## src/rtl/sauria_cfg_sequencer.sv

```systemverilog
// Command-driven AXI4-Lite config sequencer: WRITE/READ/POLL/DONE, one txn at a time.
// Optional SAURIA_CFG_SEQ_RESP_CHECK_EN flags non-OKAY bresp/rresp on o_resp_err.
module sauria_cfg_sequencer #(
    parameter int ADDR_W       = 32,
    parameter int DATA_W       = 32,
    parameter int POLL_TIMEOUT = 65535,
    parameter int POLL_GAP     = 4
) (
    input  logic              i_system_clk,
    input  logic              i_system_rstn,
    input  logic              i_cmd_valid,
    output logic              o_cmd_ready,
    input  logic [1:0]        i_cmd_op,
    input  logic [ADDR_W-1:0] i_cmd_addr,
    input  logic [DATA_W-1:0] i_cmd_data,
    input  logic [DATA_W-1:0] i_cmd_mask,
    output logic              o_rsp_valid,
    output logic [DATA_W-1:0] o_rsp_data,
    output logic [ADDR_W-1:0] o_cfg_axi_awaddr,
    output logic              o_cfg_axi_awvalid,
    input  logic              i_cfg_axi_awready,
    output logic [DATA_W-1:0] o_cfg_axi_wdata,
    output logic              o_cfg_axi_wvalid,
    input  logic              i_cfg_axi_wready,
    input  logic [1:0]        i_cfg_axi_bresp,
    input  logic              i_cfg_axi_bvalid,
    output logic              o_cfg_axi_bready,
    output logic [ADDR_W-1:0] o_cfg_axi_araddr,
    output logic              o_cfg_axi_arvalid,
    input  logic              i_cfg_axi_arready,
    input  logic [DATA_W-1:0] i_cfg_axi_rdata,
    input  logic [1:0]        i_cfg_axi_rresp,
    input  logic              i_cfg_axi_rvalid,
    output logic              o_cfg_axi_rready,
    output logic              o_check_flag,
    output logic              o_timeout_err,
    output logic              o_resp_err
);

    typedef enum logic [2:0] {
        ST_IDLE,
        ST_WR,
        ST_WR_RESP,
        ST_RD,
        ST_RD_DATA,
        ST_POLL_GAP,
        ST_DONE
    } state_t;

    localparam logic [1:0] OP_WRITE = 2'd0;
    localparam logic [1:0] OP_READ  = 2'd1;
    localparam logic [1:0] OP_POLL  = 2'd2;
    localparam logic [1:0] OP_DONE  = 2'd3;

    localparam logic [31:0] GAP_LAST = (POLL_GAP > 0) ? 32'(POLL_GAP - 1) : 32'd0;
    localparam logic [31:0] TO_LAST  = (POLL_TIMEOUT > 0) ? 32'(POLL_TIMEOUT - 1) : 32'd0;

    state_t            state;
    logic              is_poll;
    logic [DATA_W-1:0] poll_exp;
    logic [DATA_W-1:0] poll_mask;
    logic [31:0]       poll_cnt;
    logic [31:0]       gap_cnt;
    logic              accept;
    logic              aw_done;
    logic              w_done;
    logic              poll_hit;

    assign o_cmd_ready = (state == ST_IDLE) || (state == ST_DONE);
    assign accept      = i_cmd_valid && o_cmd_ready;
    assign aw_done     = !o_cfg_axi_awvalid || i_cfg_axi_awready;
    assign w_done      = !o_cfg_axi_wvalid || i_cfg_axi_wready;
    assign poll_hit    = ((i_cfg_axi_rdata ^ poll_exp) & poll_mask) == '0;

    // Flag drops combinationally in the cycle a non-DONE command is taken.
    assign o_check_flag = (state == ST_DONE) &&
                          !(i_cmd_valid && (i_cmd_op != OP_DONE));

    always_ff @(posedge i_system_clk or negedge i_system_rstn) begin
        if (!i_system_rstn) begin
            state             <= ST_IDLE;
            is_poll           <= 1'b0;
            poll_exp          <= '0;
            poll_mask         <= '0;
            poll_cnt          <= '0;
            gap_cnt           <= '0;
            o_rsp_valid       <= 1'b0;
            o_rsp_data        <= '0;
            o_cfg_axi_awaddr  <= '0;
            o_cfg_axi_awvalid <= 1'b0;
            o_cfg_axi_wdata   <= '0;
            o_cfg_axi_wvalid  <= 1'b0;
            o_cfg_axi_bready  <= 1'b0;
            o_cfg_axi_araddr  <= '0;
            o_cfg_axi_arvalid <= 1'b0;
            o_cfg_axi_rready  <= 1'b0;
            o_timeout_err     <= 1'b0;
        end else begin
            o_rsp_valid <= 1'b0;
            unique case (state)
                ST_IDLE, ST_DONE: begin
                    if (accept) begin
                        poll_cnt <= '0;
                        unique case (i_cmd_op)
                            OP_WRITE: begin
                                o_cfg_axi_awaddr  <= i_cmd_addr;
                                o_cfg_axi_wdata   <= i_cmd_data;
                                o_cfg_axi_awvalid <= 1'b1;
                                o_cfg_axi_wvalid  <= 1'b1;
                                state             <= ST_WR;
                            end
                            OP_READ, OP_POLL: begin
                                o_cfg_axi_araddr  <= i_cmd_addr;
                                o_cfg_axi_arvalid <= 1'b1;
                                is_poll           <= (i_cmd_op == OP_POLL);
                                poll_exp          <= i_cmd_data;
                                poll_mask         <= i_cmd_mask;
                                state             <= ST_RD;
                            end
                            default: state <= ST_DONE;
                        endcase
                    end
                end
                ST_WR: begin
                    if (i_cfg_axi_awready) o_cfg_axi_awvalid <= 1'b0;
                    if (i_cfg_axi_wready)  o_cfg_axi_wvalid  <= 1'b0;
                    if (aw_done && w_done) begin
                        o_cfg_axi_bready <= 1'b1;
                        state            <= ST_WR_RESP;
                    end
                end
                ST_WR_RESP: begin
                    if (i_cfg_axi_bvalid) begin
                        o_cfg_axi_bready <= 1'b0;
                        state            <= ST_IDLE;
                    end
                end
                ST_RD: begin
                    if (i_cfg_axi_arready) begin
                        o_cfg_axi_arvalid <= 1'b0;
                        o_cfg_axi_rready  <= 1'b1;
                        state             <= ST_RD_DATA;
                    end
                end
                ST_RD_DATA: begin
                    if (i_cfg_axi_rvalid) begin
                        o_cfg_axi_rready <= 1'b0;
                        if (!is_poll) begin
                            o_rsp_valid <= 1'b1;
                            o_rsp_data  <= i_cfg_axi_rdata;
                            state       <= ST_IDLE;
                        end else if (poll_hit) begin
                            state <= ST_IDLE;
                        end else if (poll_cnt >= TO_LAST) begin
                            poll_cnt      <= poll_cnt + 32'd1;
                            o_timeout_err <= 1'b1;
                            state         <= ST_IDLE;
                        end else begin
                            poll_cnt <= poll_cnt + 32'd1;
                            gap_cnt  <= '0;
                            state    <= ST_POLL_GAP;
                        end
                    end
                end
                ST_POLL_GAP: begin
                    if (gap_cnt >= GAP_LAST) begin
                        o_cfg_axi_arvalid <= 1'b1;
                        state             <= ST_RD;
                    end else begin
                        gap_cnt <= gap_cnt + 32'd1;
                    end
                end
                default: state <= ST_IDLE;
            endcase
        end
    end

`ifdef SAURIA_CFG_SEQ_RESP_CHECK_EN
    always_ff @(posedge i_system_clk or negedge i_system_rstn) begin
        if (!i_system_rstn) begin
            o_resp_err <= 1'b0;
        end else if ((i_cfg_axi_bvalid && o_cfg_axi_bready && (i_cfg_axi_bresp != 2'b00)) ||
                     (i_cfg_axi_rvalid && o_cfg_axi_rready && (i_cfg_axi_rresp != 2'b00))) begin
            o_resp_err <= 1'b1;
        end
    end
`else
    logic unused_resp;
    assign unused_resp = ^{i_cfg_axi_bresp, i_cfg_axi_rresp};
    assign o_resp_err  = 1'b0;
`endif

endmodule

```

## config.mk

```make
export PLATFORM = asap7
export DESIGN_NAME = sauria_cfg_sequencer
export DESIGN_NICKNAME = d
export VERILOG_FILES = /design/src/rtl/sauria_cfg_sequencer.sv
export SDC_FILE = /design/constraint.sdc
export NUM_CORES = 1
export LEC_CHECK = 0
export CORE_MARGIN = 3
export CORE_UTILIZATION = 60
export CORNER = BC
export CTS_BUF_LIST = BUFx8_ASAP7_75t_R
export CTS_CLUSTER_SIZE = 40
export DETAILED_ROUTE_END_ITERATION = 8
export DONT_BUFFER_PORTS = 1
export GPL_TIMING_DRIVEN = 1
export PLACE_DENSITY = 0.78
export SLEW_MARGIN = 15
export SYNTH_ARGS = -nofsm -noshare
export SYNTH_HDL_FRONTEND = slang
export SYNTH_SLANG_ARGS = --single-unit
export TNS_END_PERCENT = 50
```

## constraint.sdc

```tcl
# times in ps, capacitances in fF
create_clock -name i_system_clk -period 460 [get_ports i_system_clk]
set_input_delay 0 -clock i_system_clk [delete_from_list [all_inputs] [get_ports i_system_clk]]
set_output_delay 0 -clock i_system_clk [all_outputs]
set_load 5 [all_outputs]
```

==> qor.txt, run 1 <==
Status - finished with violations
Failing checks - negative hold slack
GRT overflow - 0
Pwr Density - 18500 nW/µm²
Compound-cell area share of the yosys netlist - 16.1%
Xor/xnor cell area share of the yosys netlist - 2.96%
First-pass GRT wire length - 7.52 mm
Drt first pass iters - 4
Register area share after synthesis - 55.0%
RSZ-0062 raised after global routing - false
Setup slack after layout - 88.6 ps
Post-DP HPWL - 3.32 mm
Count of final max-slew check failures - 0
CTS Buf Count - 31
Final ANT Viol Nets - 0
Final setup violation count - 0
Mapped Avg Cell Area - 0.152 µm²
WS Path Type - flip-flop to flip-flop
Period minus WS final - 371 ps
Gr usage total - 10.5%
Worst path top cell family by delay - buffers and inverters
DR iter-0 viols - 488
Routed vias - 17.6k
Design area - 256 µm²
Total die area - 553 µm²
Cells after Synth - 1213
Setup slack, reg-to-reg - 89 ps
Worst Hold Class - primary input to flip-flop
Setup Skew - 7.15 ps
Power share of the clock group - 15.7%
Cell Area, Placed - 195 µm²
Largest family of logic cells by synthesized area - simple AND/OR/NAND/NOR gates
Clock buffer depth - 3
Gate power share - 52.4%
Die height - 23.5 µm
Setup TNS - 0 ps
Worst setup SP type - flip-flop
Critical path's slowest cell - DFFASRHQNx1
Largest net degree at the start of global routing - 242
Yosys warning count - 1
Clock sinks - 267
Hold_ws - -42.0 ps
Most frequent CP cell - BUFx2
Starting density of the core - 62.1%
VDD IR-drop max - 9320 µV
Final WL - 7.08 mm
Vias in the first global route - 12.9k
Routed M3 length - 3.55 mm
WP data required - 510 ps
Post-layout util - 86.3%
Max Fclk - 2690 MHz
Worst-skew pair later-pin latency - 68 ps
P&R area growth vs syn - 39.1%
Leakage dissipation - 123 nW
Cell internal pwr - 2.80 mW
Core area - 297 µm²
Area share of fa/ha/maj cells after synthesis - 0%
Reg clk slew, reported paths - 16 ps
CP Buf/Inv Count - 5
GP Congestion - 0.569
Placed Cells - 1545
Worst-Margin Slew - 181 ps
NumNets Final - 2308
Vias per cell - 7.59
Register bit total from synthesis - 267
Sequential fraction of design power - 31.9%
Worst path max stage delay - 70 ps
M2 wire length - 1.60 mm
Net Switching - 1.93 mW
WL/cell - 3.05 µm
Die W - 23.5 µm
Post-Syn Area - 184 µm²
Critical Path Fanout Max - 86
H-tree depth - 1
Worst path cell trace - XNOR2x2 > AND3x1 > BUFx3 > AND2x4 > BUFx6f > NOR2x1 > AO21x1 > BUFx2 > BUFx2 > BUFx2
CTS tree - built
Rows - 63
DRC Markers - 0
Netlist cell types - 42
Final period util - 80.7%
M4 routed WL - 1.38 mm
Port bufs - 0
Clk root buf - BUFx8
# diodes - 0
Switching share of power - 40.8%
Slew headroom - 43.4%
Layout Cells excl Fill - 2317
Hold Fails Final Rpt - 150
Share of cells above drive strength 1 - 43.0%
Max_cap viols - 0
Simple-Gate Fraction of Synth Area - 19.0%
Crit path arrival time - 422 ps
Crit end category - flip-flop
IO Pins - 280
DP Worst Slack - 117 ps
==> power groups by stage <==
stage / sequential (mW) / combinational (mW) / clock (mW)
after floorplan: 1.44 / 1.50 / 0
after global placement: 1.48 / 1.60 / 0
after detailed placement: 1.48 / 1.61 / 0
after CTS: 1.47 / 1.96 / 0.714
after global routing: 1.51 / 2.53 / 0.755
final: 1.51 / 2.48 / 0.742
==> layer usage <==
metal | part of all wire (%) | up-vias | track usage (%)
M1 | - | 5629 | -
M7 | 0.20 | - | 0
M3 | 50 | 2447 | 20.1
M4 | 20 | 401 | 7.29
M2 | 23 | 9080 | 20.9
M5 | 7.4 | 14 | 3.61
M6 | 0.042 | 6 | 0
==> worst min-delay path, delay by kind of cell <==
family / cells / cell delay, ps
buffers and inverters: 2 / 24
AOI/OAI and AO/OA: 1 / 14
==> per-stage QoR <==
stage	hold slack [ps]	total power [mW]
global route	-45.0	4.80
CTS	-54.4	4.14
floorplan	-16.9	2.94
global placement	-3.34	3.07
detailed placement	-3.21	3.09
finish	-42.0	4.73
==> cell usage after synthesis (all sizes together) <==
library cell / count / area share (%)
AOI22: 15 / 1.2
OA21: 8 / 0.44
OA31: 3 / 0.36
OA211: 13 / 0.82
NAND3: 2 / 0.25
OAI21: 13 / 0.82
OA22: 14 / 1.1
AND5: 10 / 0.73
TIEHI: 1 / 0.024
AO21: 213 / 10
OR2: 12 / 0.59
BUF: 71 / 3.0
NOR2: 130 / 6.2
XOR2: 33 / 2.9
TIELO: 1 / 0.024
NOR3: 2 / 0.17
AOI211: 1 / 0.095
OAI22: 1 / 0.079
OR5: 8 / 0.51
OR4: 18 / 1.0
OR3: 41 / 2.0
AND4: 17 / 0.94
AOI21: 8 / 0.51
DFFASRHQN: 267 / 55
AND2: 72 / 3.4
INV: 164 / 3.9
XNOR2: 1 / 0.087
NAND2: 22 / 1.0
AND3: 46 / 2.2
AO31: 2 / 0.25
AO221: 4 / 0.32
==> final cells by class <==
type | count | area, µm²
tap | 126 | 3.67
inverter | 164 | 7.19
sequential | 267 | 101
clock buffer | 39 | 6.82
multi-input combinational | 709 | 70.2
fill | 849 | 40.7
clock inverter | 19 | 1.04
tie | 268 | 11.7
timing repair buffer | 725 | 54.1
==> final timing paths <==
kind	startpoint	endpoint	cells past startpoint
max in group asynchronous	i_system_rstn	o_cfg_axi_araddr[19]	6
max	state[1]	poll_mask[21]	10
max reg2reg	state[1]	poll_mask[21]	10
min in group asynchronous	i_system_rstn	poll_cnt[23]	4
min reg2reg	o_timeout_err	o_timeout_err	1
min	i_cmd_mask[16]	poll_mask[16]	3
==> cell usage in the layout, fill, tap and decap left out, types with 2 or more instances in the layout <==
master and n:
NOR2x1 129, XOR2x2 33, OA21x2 8, BUFx16f 3, OA22x2 14, NAND2x1 22
TIEHIx1 267, OR3x2 3, AND3x1 45, OR5x1 8, OR4x2 2, OAI21x1 13
AO21x1 213, BUFx3 7, AO221x1 3, INVx1 172, INVx2 9, OR2x2 11
OA31x2 3, OA211x2 13, BUFx2 710, OR3x1 38, OR4x1 16, AND5x1 9
DFFASRHQNx1 267, AOI21x1 8, AND4x1 17, NOR3x1 2, BUFx8 40, AOI22x1 15
AO31x2 2, AND2x2 71, BUFx6f 4
==> registers in the layout (all words and copies together), names as in the netlist <==
name / cells
o_cfg_axi_rready: 1
o_cfg_axi_bready: 1
poll_cnt: 32
gap_cnt: 32
o_rsp_valid: 1
o_timeout_err: 1
poll_exp: 32
o_cfg_axi_awvalid: 1
is_poll: 1
o_cfg_axi_awaddr: 32
o_cfg_axi_araddr: 32
o_cfg_axi_wdata: 32
o_rsp_data: 32
o_cfg_axi_arvalid: 1
poll_mask: 32
state: 3
o_cfg_axi_wvalid: 1
==> logic make-up after synthesis <==
logic type,after synthesis
buf+inv,235
simple gates,380
compound gates,295
other cells,2
flops,267
xor+xnor,34
==> timing repair <==
action | CTS | global route
setup buffers | 0 | 0
endpoints found under the hold margin | 482 | 306
hold buffers | 324 | 387
endpoints found under the setup margin | 0 | 0
Power figures use the tool's default switching activity.
==> run 2, diff against run 1 <==
--- a/config.mk
+++ b/config.mk
@@ -5,15 +5,16 @@
 export SDC_FILE = /design/constraint.sdc
 export NUM_CORES = 1
 export LEC_CHECK = 0
+export ABC_AREA = 1
 export CORE_MARGIN = 3
-export CORE_UTILIZATION = 60
+export CORE_UTILIZATION = 59
 export CORNER = BC
 export CTS_BUF_LIST = BUFx8_ASAP7_75t_R
 export CTS_CLUSTER_SIZE = 40
 export DETAILED_ROUTE_END_ITERATION = 8
 export DONT_BUFFER_PORTS = 1
 export GPL_TIMING_DRIVEN = 1
-export PLACE_DENSITY = 0.78
+export PLACE_DENSITY = 0.8
 export SLEW_MARGIN = 15
 export SYNTH_ARGS = -nofsm -noshare
 export SYNTH_HDL_FRONTEND = slang
==> constraint.sdc (replaced) <==
# times in ps, capacitances in fF
create_clock -name i_system_clk -period 300 [get_ports i_system_clk]
set_input_delay 0 -clock i_system_clk [delete_from_list [all_inputs] [get_ports i_system_clk]]
set_output_delay 0 -clock i_system_clk [all_outputs]
set_load 5 [all_outputs]
==> qor.txt, run 2 <==
DRC Markers - 0 (unchanged)
Simple-Gate Fraction of Synth Area - 24.0% (+5.0 points)
Reg2reg start - state[2]
GP Congestion - 0.574 (+0.91%)
Final WL - 7.84 mm (+11%)
Vias per cell - 7.34 (-3.3%)
Total die area - 601 µm² (+8.6%)
Die W - 24.5 µm (+4.2%)
Most common cell in the netlist - DFFASRHQNx1
H-tree depth - 1 (unchanged)
WL/cell - 2.92 µm (-4.4%)
Hold-fix buffer count after cts - 374 (+15%)
P&R area growth vs syn - 39.5%
Yosys top cell by area - DFFASRHQNx1
# diodes - 0 (unchanged)
Reg clk slew, reported paths - 13 ps (-3 ps)
Top-area cell type share of the netlist area - 50.1% (-4.9 points)
Pwr Density - 30200 nW/µm² (+63%)
Core area - 334 µm² (+13%)
Hold_ws - -23.3 ps (+18.8 ps)
Setup TNS - 0 ps (unchanged)
Die height - 24.5 µm (+4.2%)
NumNets Final - 2672 (+16%)
Final period util - 97.5% (+17 points)
Most frequent cells in the layout - BUFx2, DFFASRHQNx1, TIEHIx1, NOR2x1, INVx1
Final ANT Viol Nets - 0 (unchanged)
Port bufs - 0 (unchanged)
Dominant cells by area after synthesis - DFFASRHQNx1, NOR2x1, AO21x1, NAND2x1, INVx1
Starting density of the core - 60.5% (-1.5 points)
Worst Hold Class - primary input to flip-flop
Clock buffer depth - 3 (unchanged)
Gr usage total - 10.9% (+0.39 points)
Compound-cell area share of the yosys netlist - 14.7% (-1.4 points)
Synth top cells by count - DFFASRHQNx1, NOR2x1, INVx1
Post-DP HPWL - 3.57 mm (+7.5%)
First-pass GRT wire length - 8.46 mm (+12%)
VDD IR-drop max - 9850 µV (+5.6%)
Final setup violation count - 0 (unchanged)
Rows - 67 (+6.3%)
Failing checks - negative hold slack
Register bit total from synthesis - 267 (unchanged)
Area share of fa/ha/maj cells after synthesis - 0% (unchanged)
Vias in the first global route - 14.5k (+13%)
Xor/xnor cell area share of the yosys netlist - 2.46% (-0.50 points)
Setup slack, reg-to-reg - 7 ps (-81 ps)
WS Path Type - flip-flop to flip-flop
Critical Path Fanout Max - 20 (-77%)
CTS tree - built
IO Pins - 280 (unchanged)
WP data required - 362 ps (-148 ps)
Clk root buf - BUFx8
R2r worst-path depth - 10 (unchanged)
Crit path launch - state[2]
Drt first pass iters - 5 (+1)
Critical Path Sink - o_rsp_data[3]
Most common cell after layout, fill and taps aside - BUFx2
Worst-Margin Slew - 206 ps (+24.4 ps)
Leakage dissipation - 135 nW (+10%)
Max Fclk - 3420 MHz (+27%)
Asr flop ratio synth - 100% (unchanged)
DR iter-0 viols - 665 (+36%)
Max_cap viols - 0 (unchanged)
Reg-to-reg endpoint - o_rsp_data[3]
Share of cells above drive strength 1 - 37.7% (-5.3 points)
Crit path arrival time - 355 ps (-67 ps)
Status - finished with violations
Routed vias - 19.7k (+12%)
Hold Fails Final Rpt - 54 (-64%)
Crit end category - flip-flop
Count of final max-slew check failures - 0 (unchanged)
Cells after Synth - 1447 (+19%)
Clock sinks - 267 (unchanged)
Setup Skew - 5.77 ps (-1.38 ps)
Postcts setup bufs - 0 (unchanged)
Netlist cell types - 29 (-31%)
Power Total - 8.53 mW (+80%)
Worst-skew pair later-pin latency - 67 ps (about the same)
GRT overflow - 0 (unchanged)
Register area share after synthesis - 50.1% (-4.9 points)
Yosys warning count - 1 (unchanged)
Mapped Avg Cell Area - 0.140 µm² (-7.9%)
Largest family of logic cells by synthesized area - simple AND/OR/NAND/NOR gates
Slew headroom - 35.7% (-7.6 points)
Largest net degree at the start of global routing - 218 (-9.9%)
CTS Buf Count - 31 (unchanged)
Worst setup SP type - flip-flop
Period minus WS final - 293 ps (-78.9 ps)
RSZ-0062 raised after global routing - false
Most used DFF post-synth - DFFASRHQNx1
Post-Syn Area - 202 µm² (+9.8%)
run 2: cell count changes in the layout (fill, tap and decap cells not counted), moves of 14 or more:
cell     change
OR3x1       -34
XOR2x2      -32
INVx1       +60
NAND2x1    +105
NOR2x1     +135
AND2x2      -58
OA22x2      -14
AOI21x1     +66
BUFx3       +16
XNOR2x2     +29
BUFx2      +111
AND3x1      +47
run 2: where the power goes:
part / switching [mW] / leakage, nW / internal, mW / total, mW
combinational: 2.75 / 98.7 / 1.98 / 4.73
sequential: 0.545 / 30.2 / 2.12 / 2.67
clock: 0.518 / 6.45 / 0.612 / 1.13
run 2: cell families (layout without fill, tap and decap cells):
logic type	Yosys count	count (layout)
AND/OR/NAND/NOR	540	540
AO/OA/AOI/OAI	308	308
buffers and inverters	299	1137
flip-flops	267	267
other	2	268
XOR/XNOR	31	31
run 2: stage by stage:
step | cells | worst slack [ps] | instance area [µm²] | utilization (%)
after detailed placement | 1807 | 47.8 | 214 | 63.9
after floorplan | 1713 | 74.6 | 214 | -
after global placement | 1807 | 51.8 | 214 | 63.9
final | 2685 | 7.43 | 282 | 84.4
after global routing | 2685 | 4.13 | 282 | 84.4
after CTS | 2235 | 38.9 | 249 | 74.4
run 2: layout make-up:
cell class                      instances  area (µm²)
Clock buffer                           40        7.00
Clock inverter                         14       0.729
Fill cell                            1056        52.1
Inverter                              227        10.0
Multi-Input combinational cell        879        83.4
Sequential cell                       267         101
Tap cell                              134        3.91
Tie cell                              268        11.7
Timing Repair Buffer                  856        64.0
run 2: how the worst min path moves through the flow:
stage | from | endpoint | cells after the start
floorplan | i_system_rstn | gap_cnt[0] | 0
global placement | i_system_rstn | o_cfg_axi_wdata[10] | 0
detailed placement | i_system_rstn | o_cfg_axi_wdata[10] | 0
CTS | i_cfg_axi_rvalid | o_cfg_axi_rready | 2
global route | i_cmd_data[19] | poll_exp[19] | 4
finish | i_cmd_data[19] | poll_exp[19] | 4
run 2: routing by layer:
metal	part of all wire (%)	wire (µm)	GRT usage, %
M6	0.13	10	0
M7	0.051	4	0
M3	48	3790	21.1
M2	22	1730	21.2
M4	20	1550	7.17
M5	9.5	746	4.24
run 2: critical path: stages (launching register included):
cell and delay (ps):
DFFASRHQNx1 58, INVx1 23, AND3x1 31, NAND2x1 16, NOR2x2 28, BUFx3 36, NOR2x1 19, AO21x1 21
BUFx2 15, BUFx2 13, BUFx2 13
